--- config.mk ---
export PLATFORM = asap7
export DESIGN_NAME = rv32_uart_responder_flat
export DESIGN_NICKNAME = d
export VERILOG_FILES = /design/src/rtl/rv32_uart_pkg.sv /design/src/rtl/rv32_uart_if.sv /design/src/rtl/rv32_uart_fifo.sv /design/src/rtl/rv32_uart_responder.sv /design/src/flat_wrapper.sv
export SDC_FILE = /design/constraint.sdc
export NUM_CORES = 1
export LEC_CHECK = 0
export BUFFER_PORTS_ARGS = -buffer_cell BUFx4_ASAP7_75t_R
export CELL_PAD_IN_SITES_DETAIL_PLACEMENT = 1
export CELL_PAD_IN_SITES_GLOBAL_PLACEMENT = 1
export CORE_ASPECT_RATIO = 0.8
export CORE_MARGIN = 1.5
export CORE_UTILIZATION = 43
export CORNER = BC
export CTS_CLUSTER_DIAMETER = 5
export DETAILED_ROUTE_END_ITERATION = 10
export PLACE_DENSITY = 0.86
export SLEW_MARGIN = 20
export SYNTH_ARGS = -nofsm -noshare
export SYNTH_HDL_FRONTEND = slang
export SYNTH_SLANG_ARGS = --single-unit
--- constraint.sdc ---
# times in ps, capacitances in fF
create_clock -name clk_i -period 210 [get_ports clk_i]
set_input_delay 21 -clock clk_i [delete_from_list [all_inputs] [get_ports clk_i]]
set_output_delay 21 -clock clk_i [all_outputs]
set_load 2 [all_outputs]
--- src/rtl/rv32_uart_pkg.sv ---
// Shared definitions for the peripheral-bus UART responder: register offsets, STATUS bit layout
// and the state encoding common to the transmit and receive engines.
package rv32_uart_pkg;

  localparam logic [1:0] RegTxData  = 2'd0;
  localparam logic [1:0] RegRxData  = 2'd1;
  localparam logic [1:0] RegStatus  = 2'd2;
  localparam logic [1:0] RegBaudDiv = 2'd3;

  localparam int unsigned StatTxFull   = 0;
  localparam int unsigned StatTxEmpty  = 1;
  localparam int unsigned StatTxBusy   = 2;
  localparam int unsigned StatRxValid  = 3;
  localparam int unsigned StatRxOvr    = 4;
  localparam int unsigned StatTxOvf    = 5;
  localparam int unsigned StatFrameErr = 6;

  typedef enum logic [1:0] {StIdle, StStart, StData, StStop} uart_state_t;

  // Divisors below 3 leave no room for a mid-bit sample point.
  function automatic logic [15:0] baud_clamp(input logic [15:0] v);
    return (v < 16'd3) ? 16'd3 : v;
  endfunction

endpackage

--- src/rtl/rv32_uart_if.sv ---
// Core-side load/store port of the UART responder.
interface rv32_uart_if;
  logic [3:0]  mem_we;
  logic [31:0] mem_addr;
  logic [31:0] mem_wdata;
  logic [31:0] mem_rdata;

  modport master (output mem_we, output mem_addr, output mem_wdata, input mem_rdata);
  modport slave  (input mem_we, input mem_addr, input mem_wdata, output mem_rdata);
endinterface

--- src/rtl/rv32_uart_fifo.sv ---
// Synchronous first-word-fall-through FIFO; a push into a full FIFO is accepted only when a pop
// frees a slot in the same cycle.
module rv32_uart_fifo #(
  parameter int unsigned Depth = 8,
  parameter int unsigned Width = 8
) (
  input  logic             clk_i,
  input  logic             rst_ni,
  input  logic             push_i,
  input  logic [Width-1:0] data_i,
  input  logic             pop_i,
  output logic             full_o,
  output logic             empty_o,
  output logic [Width-1:0] data_o
);
  localparam int unsigned PtrW = $clog2(Depth);

  logic [PtrW:0]    wptr_q, wptr_d, rptr_q, rptr_d;
  logic [Width-1:0] mem_q [Depth];
  logic             push_ok, pop_ok;

  assign empty_o = (wptr_q == rptr_q);
  assign full_o  = (wptr_q[PtrW] != rptr_q[PtrW]) &&
                   (wptr_q[PtrW-1:0] == rptr_q[PtrW-1:0]);
  assign pop_ok  = pop_i & ~empty_o;
  assign push_ok = push_i & (~full_o | pop_ok);
  assign data_o  = mem_q[rptr_q[PtrW-1:0]];

  always_comb begin
    wptr_d = wptr_q + {{PtrW{1'b0}}, push_ok};
    rptr_d = rptr_q + {{PtrW{1'b0}}, pop_ok};
  end

  always_ff @(posedge clk_i or negedge rst_ni) begin
    if (!rst_ni) begin
      wptr_q <= '0;
      rptr_q <= '0;
    end else begin
      wptr_q <= wptr_d;
      rptr_q <= rptr_d;
    end
  end

  always_ff @(posedge clk_i) begin
    if (push_ok) begin
      mem_q[wptr_q[PtrW-1:0]] <= data_i;
    end
  end

endmodule

--- src/rtl/rv32_uart_responder.sv ---
// Memory-mapped 8N1 UART target: register file, FIFO-fed transmitter and a receiver with a
// single-entry holding register.
module rv32_uart_responder
  import rv32_uart_pkg::*;
#(
  parameter int unsigned ClkHz   = 50_000_000,
  parameter int unsigned Baud    = 115_200,
  parameter int unsigned TxDepth = 8
) (
  input  logic        clk_i,
  input  logic        rst_n_i,
  rv32_uart_if.slave  bus,
  input  logic        uart_rx_i,
  output logic        uart_tx_o
);
  localparam logic [15:0] BaudDivRst = 16'(ClkHz / Baud - 1);

  logic [1:0]  reg_sel;
  logic        wr_tx, wr_stat, rx_pop;
  logic [2:0]  flag_clr;
  logic [15:0] baud_q, baud_d, baud_new;

  logic        fifo_full, fifo_empty, tx_pop;
  logic [7:0]  fifo_dout;

  uart_state_t tx_state_q, tx_state_d;
  logic [15:0] tx_cnt_q, tx_cnt_d;
  logic [2:0]  tx_bit_q, tx_bit_d;
  logic [7:0]  tx_shift_q, tx_shift_d;
  logic        tx_q, tx_d, tx_cnt_zero;

  logic        rx_meta_q, rx_sync_q, rx_prev_q;
  uart_state_t rx_state_q, rx_state_d;
  logic [15:0] rx_cnt_q, rx_cnt_d;
  logic [2:0]  rx_bit_q, rx_bit_d;
  logic [7:0]  rx_shift_q, rx_shift_d;
  logic        rx_cnt_zero, rx_done, ferr_set, ovr_set, ovf_set;

  logic        rx_valid_q, rx_valid_d;
  logic [7:0]  rx_byte_q, rx_byte_d;
  logic        ovr_q, ovr_d, ovf_q, ovf_d, ferr_q, ferr_d;
  logic [6:0]  status;
  logic [31:0] rdata;
  logic        unused_bus;

  assign unused_bus = ^{bus.mem_addr[31:4], bus.mem_addr[1:0], bus.mem_wdata[31:16],
                        bus.mem_we[3:2]};

  assign reg_sel  = bus.mem_addr[3:2];
  assign wr_tx    = bus.mem_we[0] && (reg_sel == RegTxData);
  assign wr_stat  = bus.mem_we[0] && (reg_sel == RegStatus);
  assign rx_pop   = wr_stat && bus.mem_wdata[StatRxValid];
  assign flag_clr = wr_stat ? bus.mem_wdata[StatFrameErr:StatRxOvr] : 3'b000;

  always_comb begin
    baud_new = baud_q;
    if (reg_sel == RegBaudDiv) begin
      if (bus.mem_we[0]) baud_new[7:0]  = bus.mem_wdata[7:0];
      if (bus.mem_we[1]) baud_new[15:8] = bus.mem_wdata[15:8];
    end
    baud_d = baud_clamp(baud_new);
  end

  rv32_uart_fifo #(
    .Depth (TxDepth),
    .Width (8)
  ) u_tx_fifo (
    .clk_i   (clk_i),
    .rst_ni  (rst_n_i),
    .push_i  (wr_tx),
    .data_i  (bus.mem_wdata[7:0]),
    .pop_i   (tx_pop),
    .full_o  (fifo_full),
    .empty_o (fifo_empty),
    .data_o  (fifo_dout)
  );

  // Baud counters reload from baud_q only at bit boundaries, so divisor writes land cleanly.
  assign tx_cnt_zero = (tx_cnt_q == 16'd0);

  always_comb begin
    tx_state_d = tx_state_q;
    tx_cnt_d   = tx_cnt_zero ? baud_q : tx_cnt_q - 16'd1;
    tx_bit_d   = tx_bit_q;
    tx_shift_d = tx_shift_q;
    tx_pop     = 1'b0;
    unique case (tx_state_q)
      StIdle: begin
        if (!fifo_empty) begin
          tx_pop     = 1'b1;
          tx_shift_d = fifo_dout;
          tx_cnt_d   = baud_q;
          tx_state_d = StStart;
        end
      end
      StStart: begin
        if (tx_cnt_zero) begin
          tx_bit_d   = 3'd0;
          tx_state_d = StData;
        end
      end
      StData: begin
        if (tx_cnt_zero) begin
          tx_shift_d = {1'b0, tx_shift_q[7:1]};
          tx_bit_d   = tx_bit_q + 3'd1;
          if (tx_bit_q == 3'd7) tx_state_d = StStop;
        end
      end
      StStop: begin
        if (tx_cnt_zero) begin
          if (!fifo_empty) begin
            tx_pop     = 1'b1;
            tx_shift_d = fifo_dout;
            tx_state_d = StStart;
          end else begin
            tx_state_d = StIdle;
          end
        end
      end
      default: tx_state_d = StIdle;
    endcase

    case (tx_state_q)
      StStart: tx_d = 1'b0;
      StData:  tx_d = tx_shift_q[0];
      default: tx_d = 1'b1;
    endcase
  end

  assign rx_cnt_zero = (rx_cnt_q == 16'd0);

  always_comb begin
    rx_state_d = rx_state_q;
    rx_cnt_d   = rx_cnt_zero ? baud_q : rx_cnt_q - 16'd1;
    rx_bit_d   = rx_bit_q;
    rx_shift_d = rx_shift_q;
    rx_done    = 1'b0;
    ferr_set   = 1'b0;
    unique case (rx_state_q)
      StIdle: begin
        if (rx_prev_q && !rx_sync_q) begin
          rx_cnt_d   = baud_q >> 1;
          rx_state_d = StStart;
        end
      end
      StStart: begin
        if (rx_cnt_zero) begin
          rx_bit_d   = 3'd0;
          rx_state_d = rx_sync_q ? StIdle : StData;
        end
      end
      StData: begin
        if (rx_cnt_zero) begin
          rx_shift_d = {rx_sync_q, rx_shift_q[7:1]};
          rx_bit_d   = rx_bit_q + 3'd1;
          if (rx_bit_q == 3'd7) rx_state_d = StStop;
        end
      end
      StStop: begin
        if (rx_cnt_zero) begin
          rx_done    = rx_sync_q;
          ferr_set   = ~rx_sync_q;
          rx_state_d = StIdle;
        end
      end
      default: rx_state_d = StIdle;
    endcase
  end

  // A delivery that coincides with a pop replaces the held byte instead of overrunning.
  always_comb begin
    rx_valid_d = rx_valid_q;
    rx_byte_d  = rx_byte_q;
    ovr_set    = 1'b0;
    if (rx_done) begin
      if (!rx_valid_q || rx_pop) begin
        rx_byte_d  = rx_shift_q;
        rx_valid_d = 1'b1;
      end else begin
        ovr_set = 1'b1;
      end
    end else if (rx_pop) begin
      rx_valid_d = 1'b0;
    end
    ovf_set = wr_tx && fifo_full && !tx_pop;
    ovr_d   = ovr_set  | (ovr_q  & ~flag_clr[0]);
    ovf_d   = ovf_set  | (ovf_q  & ~flag_clr[1]);
    ferr_d  = ferr_set | (ferr_q & ~flag_clr[2]);
  end

  always_comb begin
    status               = '0;
    status[StatTxFull]   = fifo_full;
    status[StatTxEmpty]  = fifo_empty;
    status[StatTxBusy]   = (tx_state_q != StIdle);
    status[StatRxValid]  = rx_valid_q;
    status[StatRxOvr]    = ovr_q;
    status[StatTxOvf]    = ovf_q;
    status[StatFrameErr] = ferr_q;
    unique case (reg_sel)
      RegRxData:  rdata = {23'd0, rx_valid_q, rx_byte_q};
      RegStatus:  rdata = {25'd0, status};
      RegBaudDiv: rdata = {16'd0, baud_q};
      default:    rdata = 32'd0;
    endcase
  end

  assign bus.mem_rdata = rdata;
  assign uart_tx_o     = tx_q;

  always_ff @(posedge clk_i or negedge rst_n_i) begin
    if (!rst_n_i) begin
      baud_q     <= BaudDivRst;
      tx_state_q <= StIdle;
      tx_cnt_q   <= '0;
      tx_bit_q   <= '0;
      tx_shift_q <= '0;
      tx_q       <= 1'b1;
      rx_meta_q  <= 1'b1;
      rx_sync_q  <= 1'b1;
      rx_prev_q  <= 1'b1;
      rx_state_q <= StIdle;
      rx_cnt_q   <= '0;
      rx_bit_q   <= '0;
      rx_shift_q <= '0;
      rx_valid_q <= 1'b0;
      rx_byte_q  <= '0;
      ovr_q      <= 1'b0;
      ovf_q      <= 1'b0;
      ferr_q     <= 1'b0;
    end else begin
      baud_q     <= baud_d;
      tx_state_q <= tx_state_d;
      tx_cnt_q   <= tx_cnt_d;
      tx_bit_q   <= tx_bit_d;
      tx_shift_q <= tx_shift_d;
      tx_q       <= tx_d;
      rx_meta_q  <= uart_rx_i;
      rx_sync_q  <= rx_meta_q;
      rx_prev_q  <= rx_sync_q;
      rx_state_q <= rx_state_d;
      rx_cnt_q   <= rx_cnt_d;
      rx_bit_q   <= rx_bit_d;
      rx_shift_q <= rx_shift_d;
      rx_valid_q <= rx_valid_d;
      rx_byte_q  <= rx_byte_d;
      ovr_q      <= ovr_d;
      ovf_q      <= ovf_d;
      ferr_q     <= ferr_d;
    end
  end

endmodule
--- src/flat_wrapper.sv ---
// flat-port wrapper written by rule: the top's interface ports become plain ports
module rv32_uart_responder_flat import rv32_uart_pkg::*;
#(
  parameter int unsigned ClkHz   = 50_000_000,
  parameter int unsigned Baud    = 115_200,
  parameter int unsigned TxDepth = 8
)
  (clk_i, rst_n_i, uart_rx_i, uart_tx_o, bus_mem_we, bus_mem_addr, bus_mem_wdata, bus_mem_rdata);
  rv32_uart_if bus_i ();
  input  logic clk_i;
  input  logic rst_n_i;
  input  logic uart_rx_i;
  output logic uart_tx_o;
  input wire logic [$bits(bus_i.mem_we)-1:0] bus_mem_we;
  input wire logic [$bits(bus_i.mem_addr)-1:0] bus_mem_addr;
  input wire logic [$bits(bus_i.mem_wdata)-1:0] bus_mem_wdata;
  output wire logic [$bits(bus_i.mem_rdata)-1:0] bus_mem_rdata;
  assign bus_i.mem_we = bus_mem_we;
  assign bus_i.mem_addr = bus_mem_addr;
  assign bus_i.mem_wdata = bus_mem_wdata;
  assign bus_mem_rdata = bus_i.mem_rdata;
  rv32_uart_responder #(.ClkHz(ClkHz), .Baud(Baud), .TxDepth(TxDepth)) u_core (.clk_i(clk_i), .rst_n_i(rst_n_i), .bus(bus_i), .uart_rx_i(uart_rx_i), .uart_tx_o(uart_tx_o));
endmodule
# == Word-level counts from Yosys, hierarchy flattened ==
# Memory sizes are Yosys's and may differ from the RTL's.
# Index checks and enable logic that the tools add are counted.
# word_totals
register_bits,98
ramBits,64
output_inout_bits,33
word_cells,148
n_memories,1
# mem_list
name,words,word_bits,rd,rd_clocked_by_memory_dff,wr,line,source
u_core.u_tx_fifo.mem_q,8,8,1,0,1,rv32_uart_fifo.sv:19,logic [Width-1:0] mem_q [Depth];
# op_classes
n_addsub,6
magnitude_cmp,1
n_eq_ne,25
mux,51
bitwise_logic,15
n_reduce_logical,29
# ops
cell,count
$mux W16,8
$pmux W16 S3,1
$mux W8,5
$logic_not A16 Y1,2
$sub A16 B1 Y16 const B,2
$pmux W8 S3,1
$mux W2,11
$ne A2 B1 Y1 const B,9
$lt A16 B2 Y1 const B,1
$pmux W2 S4,2
$mux W3,5
$mux W1,14
$eq A2 B2 Y1 const B,6
$pmux W3 S2,2
$reduce_and A5 Y1,2
$reduce_and A3 Y1,3
$add A4 B1 Y4,2
$reduce_bool A2 Y1,4
$logic_and A1 B1 Y1,7
$add A3 B1 Y3 const B,2
$eq A2 B1 Y1 const B,3
$eq A3 B3 Y1 const B,2
$logic_not A2 Y1,3
$not A1 Y1,6
11 further kinds,24

# == Depth between registers and ports, before layout ==
# Gate-level depths: netlist of run 1.
# depth
depth_word,9
ltp_mapped,9
ltp_nobuf,6

# == Modules after synthesis ==
# Synthesis of run 1 repeated with hierarchy kept, for this count alone.
# unflattened
hier_cells,952
area_unflattened_um2,133.407
# modules_own_cells
module,instances,cells_each,area_per_inst_um2,seq_area_each_um2
rv32_uart_responder,1,544,78.397,34.117
rv32_uart_fifo,1,408,55.010,21.695

# == Worst setup path after synthesis of run 1 ==
# No wires, ideal clock.
# synth_timing
path_type,register to register
start,register u_core.tx_cnt_q[0]
end,register u_core.u_tx_fifo.rptr_q[3]
arrival_time_ps,218.7
t_required_ps,195.3
setup_slack_ps,-23.3
stages_incl_launch_ff,7
n_path_buf,0
cell_sequence,DFFASRHQNx1 > AND4x2 > AND5x2 > AOI21x1 > OR4x2 > OR3x1 > XOR2x2
# synth_between
elab_chain_cells,5
# synth_rtl
element,line,source
"start, declared",rv32_uart_responder.sv:27,"logic [15:0] tx_cnt_q, tx_cnt_d;"
"start signal, assigned",rv32_uart_responder.sv:234,tx_cnt_q <= tx_cnt_d;
$logic_not A16 Y1,rv32_uart_responder.sv:79,assign tx_cnt_zero = (tx_cnt_q == 16'd0);
$mux W1,rv32_uart_responder.sv:110,if (tx_cnt_zero) begin
$pmux W1 S2,rv32_uart_responder.sv:87,unique case (tx_state_q)
$and A1 B1 Y1,rv32_uart_fifo.sv:25,assign pop_ok = pop_i & ~empty_o;
$add A4 B1 Y4,rv32_uart_fifo.sv:31,"rptr_d = rptr_q + {{PtrW{1'b0}}, pop_ok};"
net u_core.u_tx_fifo.rptr_d[3],rv32_uart_fifo.sv:18,"logic [PtrW:0] wptr_q, wptr_d, rptr_q, rptr_d;"
"end signal, assigned",rv32_uart_fifo.sv:40,rptr_q <= rptr_d;
"end, declared",rv32_uart_fifo.sv:18,
# The timed path passes the listed nets, and every way through them passes these cells.
# A chain may end at the register's enable or synchronous reset.

# == Worst setup path in the final report of run 1 ==
# layout_timing
start,register u_core.u_tx_fifo.rptr_q[3]
end,output bus_mem_rdata[1]
# layout_between
elab_chain_cells,2
# layout_rtl
element,line,source
$eq A4 B4 Y1,rv32_uart_fifo.sv:22,assign empty_o = (wptr_q == rptr_q);
$pmux W16 S3,rv32_uart_responder.sv:200,unique case (reg_sel)
"end, declared",flat_wrapper.sv:17,output wire logic [$bits(bus_i.mem_rdata)-1:0] bus_mem_rdata;
# Every way passes these cells.

==> key figures, run 1 <==
Outcome
  – Status: finished, violations left
  – Failing checks: negative setup slack

Critical path
  – Crit-path max cell delay: 47 ps
  – CP startpoint kind: flop
  – CP top delay family: flip-flops
  – Critical Path AT: 222 ps
  – Crit path cell chain: XOR2x2 -> BUFx3 -> INVx2 -> AND4x2 -> AO32x1 -> BUFx4f
  – Worst Path Buf+Inv: 3
  – CP Max Fanout: 3
  – Crit end category: output port
  – Worst path required time: 189 ps
  – Crit path kind: flop to output port
  – Slowest stage cell on the critical path: DFFASRHQNx1

Run
  – Max-Cap Viols: 0

Synth
  – Syn Area/Cell: 0.137 µm²
  – Synth area leader: DFFASRHQNx1
  – Share of flip-flops with an asynchronous set or reset: 0.605
  – Number of distinct library cells after synthesis: 39
  – Share of the synthesized area in the top cell type: 0.286
  – Synth Register Bits: 162
  – Warnings from Yosys: 1
  – Synth area leaders: DFFASRHQNx1 29%, DFFHQNx1 14%, NAND2x1 6.7%, OA21x2 6.2%, AND3x1 5.1%
  – Most common cell in the synthesized netlist: NAND2x1
  – Register area share after synthesis: 0.430
  – Most frequent cells after synthesis: 100 x NAND2x1, 98 x DFFASRHQNx1, 98 x INVx1
  – Synth Instances: 946
  – Post-synth top flop: DFFASRHQNx1
  – Synthesized cell area: 130 µm²

Power and ir drop
  – LEAKAGE: 107 nW
  – Pwr Density: 28700 nW/µm²
  – Max IR drop VDD: 0.00991 V

CTS
  – TritonCTS clock tree: built
  – Reg clk slew, reported paths: 15 ps
  – CTS Root Cell: BUFx4
  – Bufs on Longest Clock Path: 2
  – Num CTS Buffers: 17
  – H-tree levels: 4
  – Worst-skew pair later-pin latency: 69 ps
  – CTS sink count: 162

Route
  – Initial DRT Pass Iterations: 6
  – Routed vias: 11100
  – Initial drt markers: 259
  – Final WL: 4.13 mm
  – M3 WL: 2.16 mm
  – Antenna-violating nets left: 0
  – WL/cell: 2.96 µm
  – Residual DRC: 0
  – Wire length on M2: 1.33 mm
  – Routed wl M4: 528 µm
  – Vias per inst: 7.96

Finish
  – Layout Cells excl Fill: 1395
  – Layout overhead on the synthesized area: 27.8%
  – N_diodes: 0
  – Utilization after layout: 0.556
  – Final Net Count: 1339
  – Share of cells above drive strength 1: 0.422

Floorplan
  – Initial Utilization: 0.435
  – Io pins: 104
  – Core footprint: 298 µm²
  – Total die area: 416 µm²
  – Die H: 18.5 µm
  – Chip width: 22.4 µm
  – Core Rows: 57

STA
  – Peak Freq: 4120 MHz
  – Final number of hold-violating endpoints: 0
  – RSZ-0062 raised after global routing: yes
  – Worst-margin pin slew: 155 ps
  – Fin Clk Skew: 8.58 ps
  – Fin crit period: 243 ps
  – Setup violators final: 115
  – Setup TNS: -1645 ps
  – Final Max Slew Viols: 0
  – Final WS setup: -32.8 ps
  – Final Cycle Share: 1.16
  – Worst slew slack as a fraction of its limit: 0.514

Global route
  – Vias in the first global route: 10000
  – Global-route wire length before repair: 5.60 mm
  – Tot GR Track Use: 0.106
  – Largest net degree at the start of global routing: 41
  – Gr ovfl total: 0

Placed design
  – Port bufs: 39
  – HPWL Detailed: 2.24 mm
  – DP Worst Slack: -16.3 ps
  – Routability cong.: 0.572
  – Placed Cells: 1256

Min path
  – Hold crit path type: primary input to flop
final timing paths:
kind / to / from / slack, ps / depth (start not counted)
max: bus_mem_rdata[1] / u_core.u_tx_fifo.rptr_q[3] / -33 / 6
min: u_core.rx_meta_q / uart_rx_i / 4 / 5
max reg2reg: u_core.tx_cnt_q[15] / u_core.u_tx_fifo.wptr_q[2] / -32 / 8
min reg2reg: u_core.rx_sync_q / u_core.rx_meta_q / 33 / 1
max in group asynchronous: u_core.uart_tx_o / rst_n_i / 112 / 5
min in group asynchronous: u_core.rx_byte_q[5] / rst_n_i / 7 / 5
power breakdown:
part,total [mW],internal (mW),switching [mW]
Clock,1.15,0.613,0.533
Sequential,1.80,1.58,0.221
Combinational,1.82,0.956,0.862
Total,4.77,3.15,1.62
layout by cell type (no fill, tap or decap), types with 9 or more instances in the layout:
master,instances
AO21x1,59
BUFx4,38
XOR2x2,16
AOI21x1,46
AND3x1,71
OR3x1,23
INVx1,97
AND4x2,9
DFFASRHQNx1,98
DFFHQNx1,64
BUFx2,59
NAND2x2,22
BUFx10,16
BUFx6f,36
OA21x2,79
XNOR2x2,26
AO32x1,10
NOR2x1,16
OA211x2,42
AND2x4,10
NAND2x1,80
AND2x2,15
OR5x1,34
BUFx3,129
TIEHIx1,98
TIELOx1,16
area by class of cell:
type | count | area [µm²]
clock inverter | 11 | 1.36
timing repair buffer | 270 | 26.2
sequential | 162 | 55.8
tie | 114 | 4.99
fill | 1969 | 132
multi-input combinational | 605 | 65.7
inverter | 98 | 4.30
clock buffer | 21 | 4.27
tap | 114 | 3.32
metal layers:
metal | GRT usage | up-vias | share of wire
M1 | - | 3778 | -
M2 | 0.240 | 6230 | 0.32
M3 | 0.223 | 981 | 0.52
M4 | 0.0315 | 104 | 0.13
M5 | 0.0221 | 4 | 0.025
M6 | 0 | 2 | 0.00024
M7 | 0 | - | 0.00048
tightest hold or removal path: stages:
cell	delay (ps)
BUFx2	10
BUFx2	12
BUFx2	12
BUFx4	17
BUFx2	13
kinds of logic after synthesis:
family                    Yosys count  share of synthesized area
buffers and inverters             177                     0.0839
AOI/OAI and AO/OA                 247                      0.201
xor gates and xnor gates           42                     0.0519
and+or+nand+nor                   316                      0.233
other                               2                   0.000674
DFF                               162                      0.430
through the flow:
stage / hold slack, ps / power (mW) / instance area (µm²)
6_report: 4.02 / 4.77 / 166
5_1_grt: -0.335 / 4.85 / 166
4_1_cts: 0.954 / 4.62 / 163
3_5_place_dp: 27.4 / 3.41 / 148
3_3_place_gp: 27.3 / 3.38 / 148
2_1_floorplan: -4.79 / 3.06 / 136
flip-flops by register name, summed over array words and instances, names as in the netlist, 2 cells and up:
name                     cells
u_core.tx_cnt_q             16
u_core.tx_bit_q              3
u_core.tx_shift_q            8
u_core.u_tx_fifo.wptr_q      4
u_core.rx_state_q            2
u_core.tx_state_q            2
u_core.u_tx_fifo.mem_q      64
u_core.rx_byte_q             8
u_core.baud_q               16
u_core.rx_cnt_q             16
u_core.rx_bit_q              3
u_core.rx_shift_q            8
u_core.u_tx_fifo.rptr_q      4
repair_timing:
| action | in CTS | in global routing |
|---|---|---|
| pin swaps | 27 | 51 |
| setup buffers | 24 | 20 |
| resized for setup | 66 | 24 |
| hold endpoints to repair | 102 | 24 |
| hold buffers | 51 | 8 |
| gates cloned | 4 | 3 |
| endpoints found under the setup margin | 116 | 124 |
Note: power is estimated with default switching activity, not from simulation.
==> run 2: changes to the inputs <==
--- a/config.mk
+++ b/config.mk
@@ -10,12 +10,15 @@
 export CELL_PAD_IN_SITES_GLOBAL_PLACEMENT = 1
 export CORE_ASPECT_RATIO = 0.8
 export CORE_MARGIN = 1.5
-export CORE_UTILIZATION = 43
+export CORE_UTILIZATION = 44
 export CORNER = BC
 export CTS_CLUSTER_DIAMETER = 5
 export DETAILED_ROUTE_END_ITERATION = 10
-export PLACE_DENSITY = 0.86
+export MAX_ROUTING_LAYER = M5
+export PLACE_DENSITY = 0.87
 export SLEW_MARGIN = 20
 export SYNTH_ARGS = -nofsm -noshare
 export SYNTH_HDL_FRONTEND = slang
+export SYNTH_HIERARCHICAL = 1
+export SYNTH_MINIMUM_KEEP_SIZE = 0
 export SYNTH_SLANG_ARGS = --single-unit
==> run 2 against run 1 <==
  * The run still ends with negative setup slack unresolved
  * Worst setup slack lost 38 ps
  * Utilization grew 0.27 points
  * Clock power grew 11%
  * Routed wire length shrank 8.8%
  * Maximum frequency shrank 14%
  * Clock skew shrank 2.5 ps
  * Register-to-register slack lost 29 ps
  * Power grew 11%
  * Sequential cell count is the same
  * Sequential power grew 8%
  * Highest routed layer is now M5
  * Via count shrank 3.1%
  * Critical path type unchanged
  * Die area grew 0.34%
==> key figures, run 2 <==
CTS
  – Num CTS Buffers: 17
  – TritonCTS clock tree: built
  – Reg clk slew, reported paths: 13 ps
  – H-tree levels: 4
  – Bufs on Longest Clock Path: 2
  – CTS Root Cell: BUFx4
  – CTS sink count: 162
  – Worst-skew pair later-pin latency: 66 ps

Placed design
  – Placed Cells: 1243
  – HPWL Detailed: 2.28 mm
  – Routability cong.: 0.626
  – Port bufs: 39

Outcome
  – Failing checks: negative setup slack
  – Status: finished, violations left

Floorplan
  – Io pins: 104
  – Die H: 18.6 µm
  – Initial Utilization: 0.446
  – Core Rows: 57
  – Core footprint: 299 µm²
  – Chip width: 22.5 µm
  – Total die area: 417 µm²

STA
  – Final Cycle Share: 1.34
  – Peak Freq: 3560 MHz
  – Worst-margin pin slew: 151 ps
  – Final number of hold-violating endpoints: 0
  – Fin Clk Skew: 6.10 ps
  – RSZ-0062 raised after global routing: yes
  – Final WS setup: -70.8 ps
  – Final Max Slew Viols: 0
  – Worst slew slack as a fraction of its limit: 0.527
  – Setup violators final: 102
  – Setup TNS: -4910 ps
  – Hold Slack: 3.93 ps
  – Fin crit period: 281 ps

Critical path
  – CP startpoint kind: flop
  – Crit end category: output port
  – Crit-path max cell delay: 49 ps
  – Worst Path Buf+Inv: 3
  – Slowest stage cell on the critical path: DFFASRHQNx1
  – Critical Path AT: 260 ps
  – Worst path required time: 189 ps
  – Crit path kind: flop to output port
  – Crit path cell chain: XOR2x2 -> OR4x2 -> INVx2 -> BUFx6f -> OR2x2 -> OA211x2 -> AO21x1 -> BUFx4f
  – CP Max Fanout: 3
  – CP top delay family: simple AND/OR/NAND/NOR gates

Synth
  – Syn Area/Cell: 0.140 µm²
  – Synthesized cell area: 133 µm²
  – Warnings from Yosys: 34
  – Most common cell in the synthesized netlist: DFFASRHQNx1
  – Share of flip-flops with an asynchronous set or reset: 0.605
  – Share of the synthesized area in the top cell type: 0.278
  – Register area share after synthesis: 0.418
  – Synth Instances: 952
  – Synth area leaders: DFFASRHQNx1 28%, DFFHQNx1 14%, NAND2x1 4.3%, NOR2x1 4.3%, OA211x2 3.9%
  – Number of distinct library cells after synthesis: 45
  – Post-synth top flop: DFFASRHQNx1
  – Synth Register Bits: 162
  – Synth area leader: DFFASRHQNx1
  – Most frequent cells after synthesis: 98 x DFFASRHQNx1, 85 x INVx1, 66 x NAND2x1, 66 x NOR2x1, 64 x DFFHQNx1

Global route
  – Vias in the first global route: 9817
  – Global-route wire length before repair: 5.48 mm
  – Largest net degree at the start of global routing: 59
  – Tot GR Track Use: 0.135
  – Gr ovfl total: 0

Finish
  – Largest register FFs: 64
  – Final Net Count: 1316
  – Layout overhead on the synthesized area: 25.4%
  – Most common cell after layout, fill and taps aside: BUFx3
  – Most frequent cells in the layout: 112 x BUFx3, 98 x DFFASRHQNx1, 98 x TIEHIx1
  – Share of cells above drive strength 1: 0.421
  – Filler instances: 1968
  – Layout Cells excl Fill: 1372
  – Footprint of the multi-input gates: 70.7 µm²
  – FF/Latch Area: 55.8 µm²
  – N_diodes: 0

Route
  – Residual DRC: 0
  – Antenna-violating nets left: 0
  – WL/cell: 2.75 µm
  – Final WL: 3.77 mm
  – Initial DRT Pass Iterations: 4
  – Routed vias: 10800
  – Initial drt markers: 282
  – Vias per inst: 7.84

Power and ir drop
  – Max IR drop VDD: 0.0113 V
  – Tot Pwr: 5.29 mW
  – Pwr Density: 31700 nW/µm²
  – LEAKAGE: 107 nW

Min path
  – Hold crit path type: primary input to flop

Run
  – Max-Cap Viols: 0
==> run 2: cell count changes after synthesis, moves of 12 or more <==
cell / change
NAND2x1: -34
INVx1: -13
AND3x1: -44
AND5x1: +12
AND2x2: +28
AO22x2: +25
OA21x2: -29
NOR2x1: +50
OR5x1: -23
AO22x1: +17
==> run 2: repair_timing <==
| action | 4_1_cts | 5_1_grt |
|---|---|---|
| setup buffers | 30 | 26 |
| gates resized for setup | 51 | 20 |
| endpoints found under the setup margin | 118 | 116 |
| endpoints found under the hold margin | 115 | 1 |
| pin swaps | 25 | 32 |
| cloned | 8 | 1 |
| hold buffers | 42 | 1 |
==> run 2: power breakdown <==
group	internal, mW	switching [mW]
sequential	1.64	0.299
combinational	1.17	0.902
clock	0.762	0.523
total	3.57	1.72
==> run 2: cell families (layout without fill, tap and decap cells) <==
group,after synthesis,after routing,synth area share
XOR/XNOR,38,38,0.0462
other,3,114,0.000984
buffers and inverters,153,347,0.0689
AO/OA/AOI/OAI,255,255,0.217
flip-flops,162,162,0.418
AND/OR/NAND/NOR,341,342,0.248
==> run 2: metal layers <==
| metal | routed length [µm] | global-route usage |
|---|---|---|
| M2 | 1340 | 0.238 |
| M3 | 1890 | 0.214 |
| M4 | 446 | 0.0258 |
| M5 | 95 | 0.0239 |
| M6 | 0 | - |
| M7 | 0 | - |
==> run 2: stage by stage <==
step           instance area (µm²)  utilization  setup slack, ps
2_1_floorplan                  140            -            -55.4
3_3_place_gp                   150        0.502            -49.2
3_5_place_dp                   150        0.502            -53.8
4_1_cts                        165        0.552            -68.0
5_1_grt                        167        0.559            -76.7
6_report                       167        0.559            -70.8
==> run 2: final cells by class <==
class / instances / area share
tie cells: 114 / 0.0298
clock inverters: 9 / 0.00811
flip-flops and latches: 162 / 0.334
multi-input cells: 635 / 0.423
well taps: 114 / 0.0199
inverters: 87 / 0.0233
repair buffers: 228 / 0.130
clock buffers: 23 / 0.0320
==> run 2: worst register-to-register path: stages (launching register included) <==
cell,delay [ps]
DFFASRHQNx1,49
XOR2x2,25
OR4x2,36
INVx2,10
BUFx3,14
INVx2,6
AND3x4,20
OR5x2,50
AND3x4,35
XNOR2x1,12
==> run 2: final timing paths <==
check	from	to	slack, ps	cells after the start
min in group asynchronous	rst_n_i	u_core/rx_byte_q[0]	12	5
worst min register to register	u_core/rx_meta_q	u_core/rx_sync_q	33	1
worst max register to register	u_core/u_tx_fifo/rptr_q[0]	u_core/u_tx_fifo/wptr_q[3]	-61	9
max in group asynchronous	rst_n_i	u_core/rx_prev_q	108	5
worst min-delay path	bus_mem_we[0]	u_core/baud_q[3]	4	5
worst max-delay path	u_core/u_tx_fifo/rptr_q[0]	bus_mem_rdata[1]	-71	8
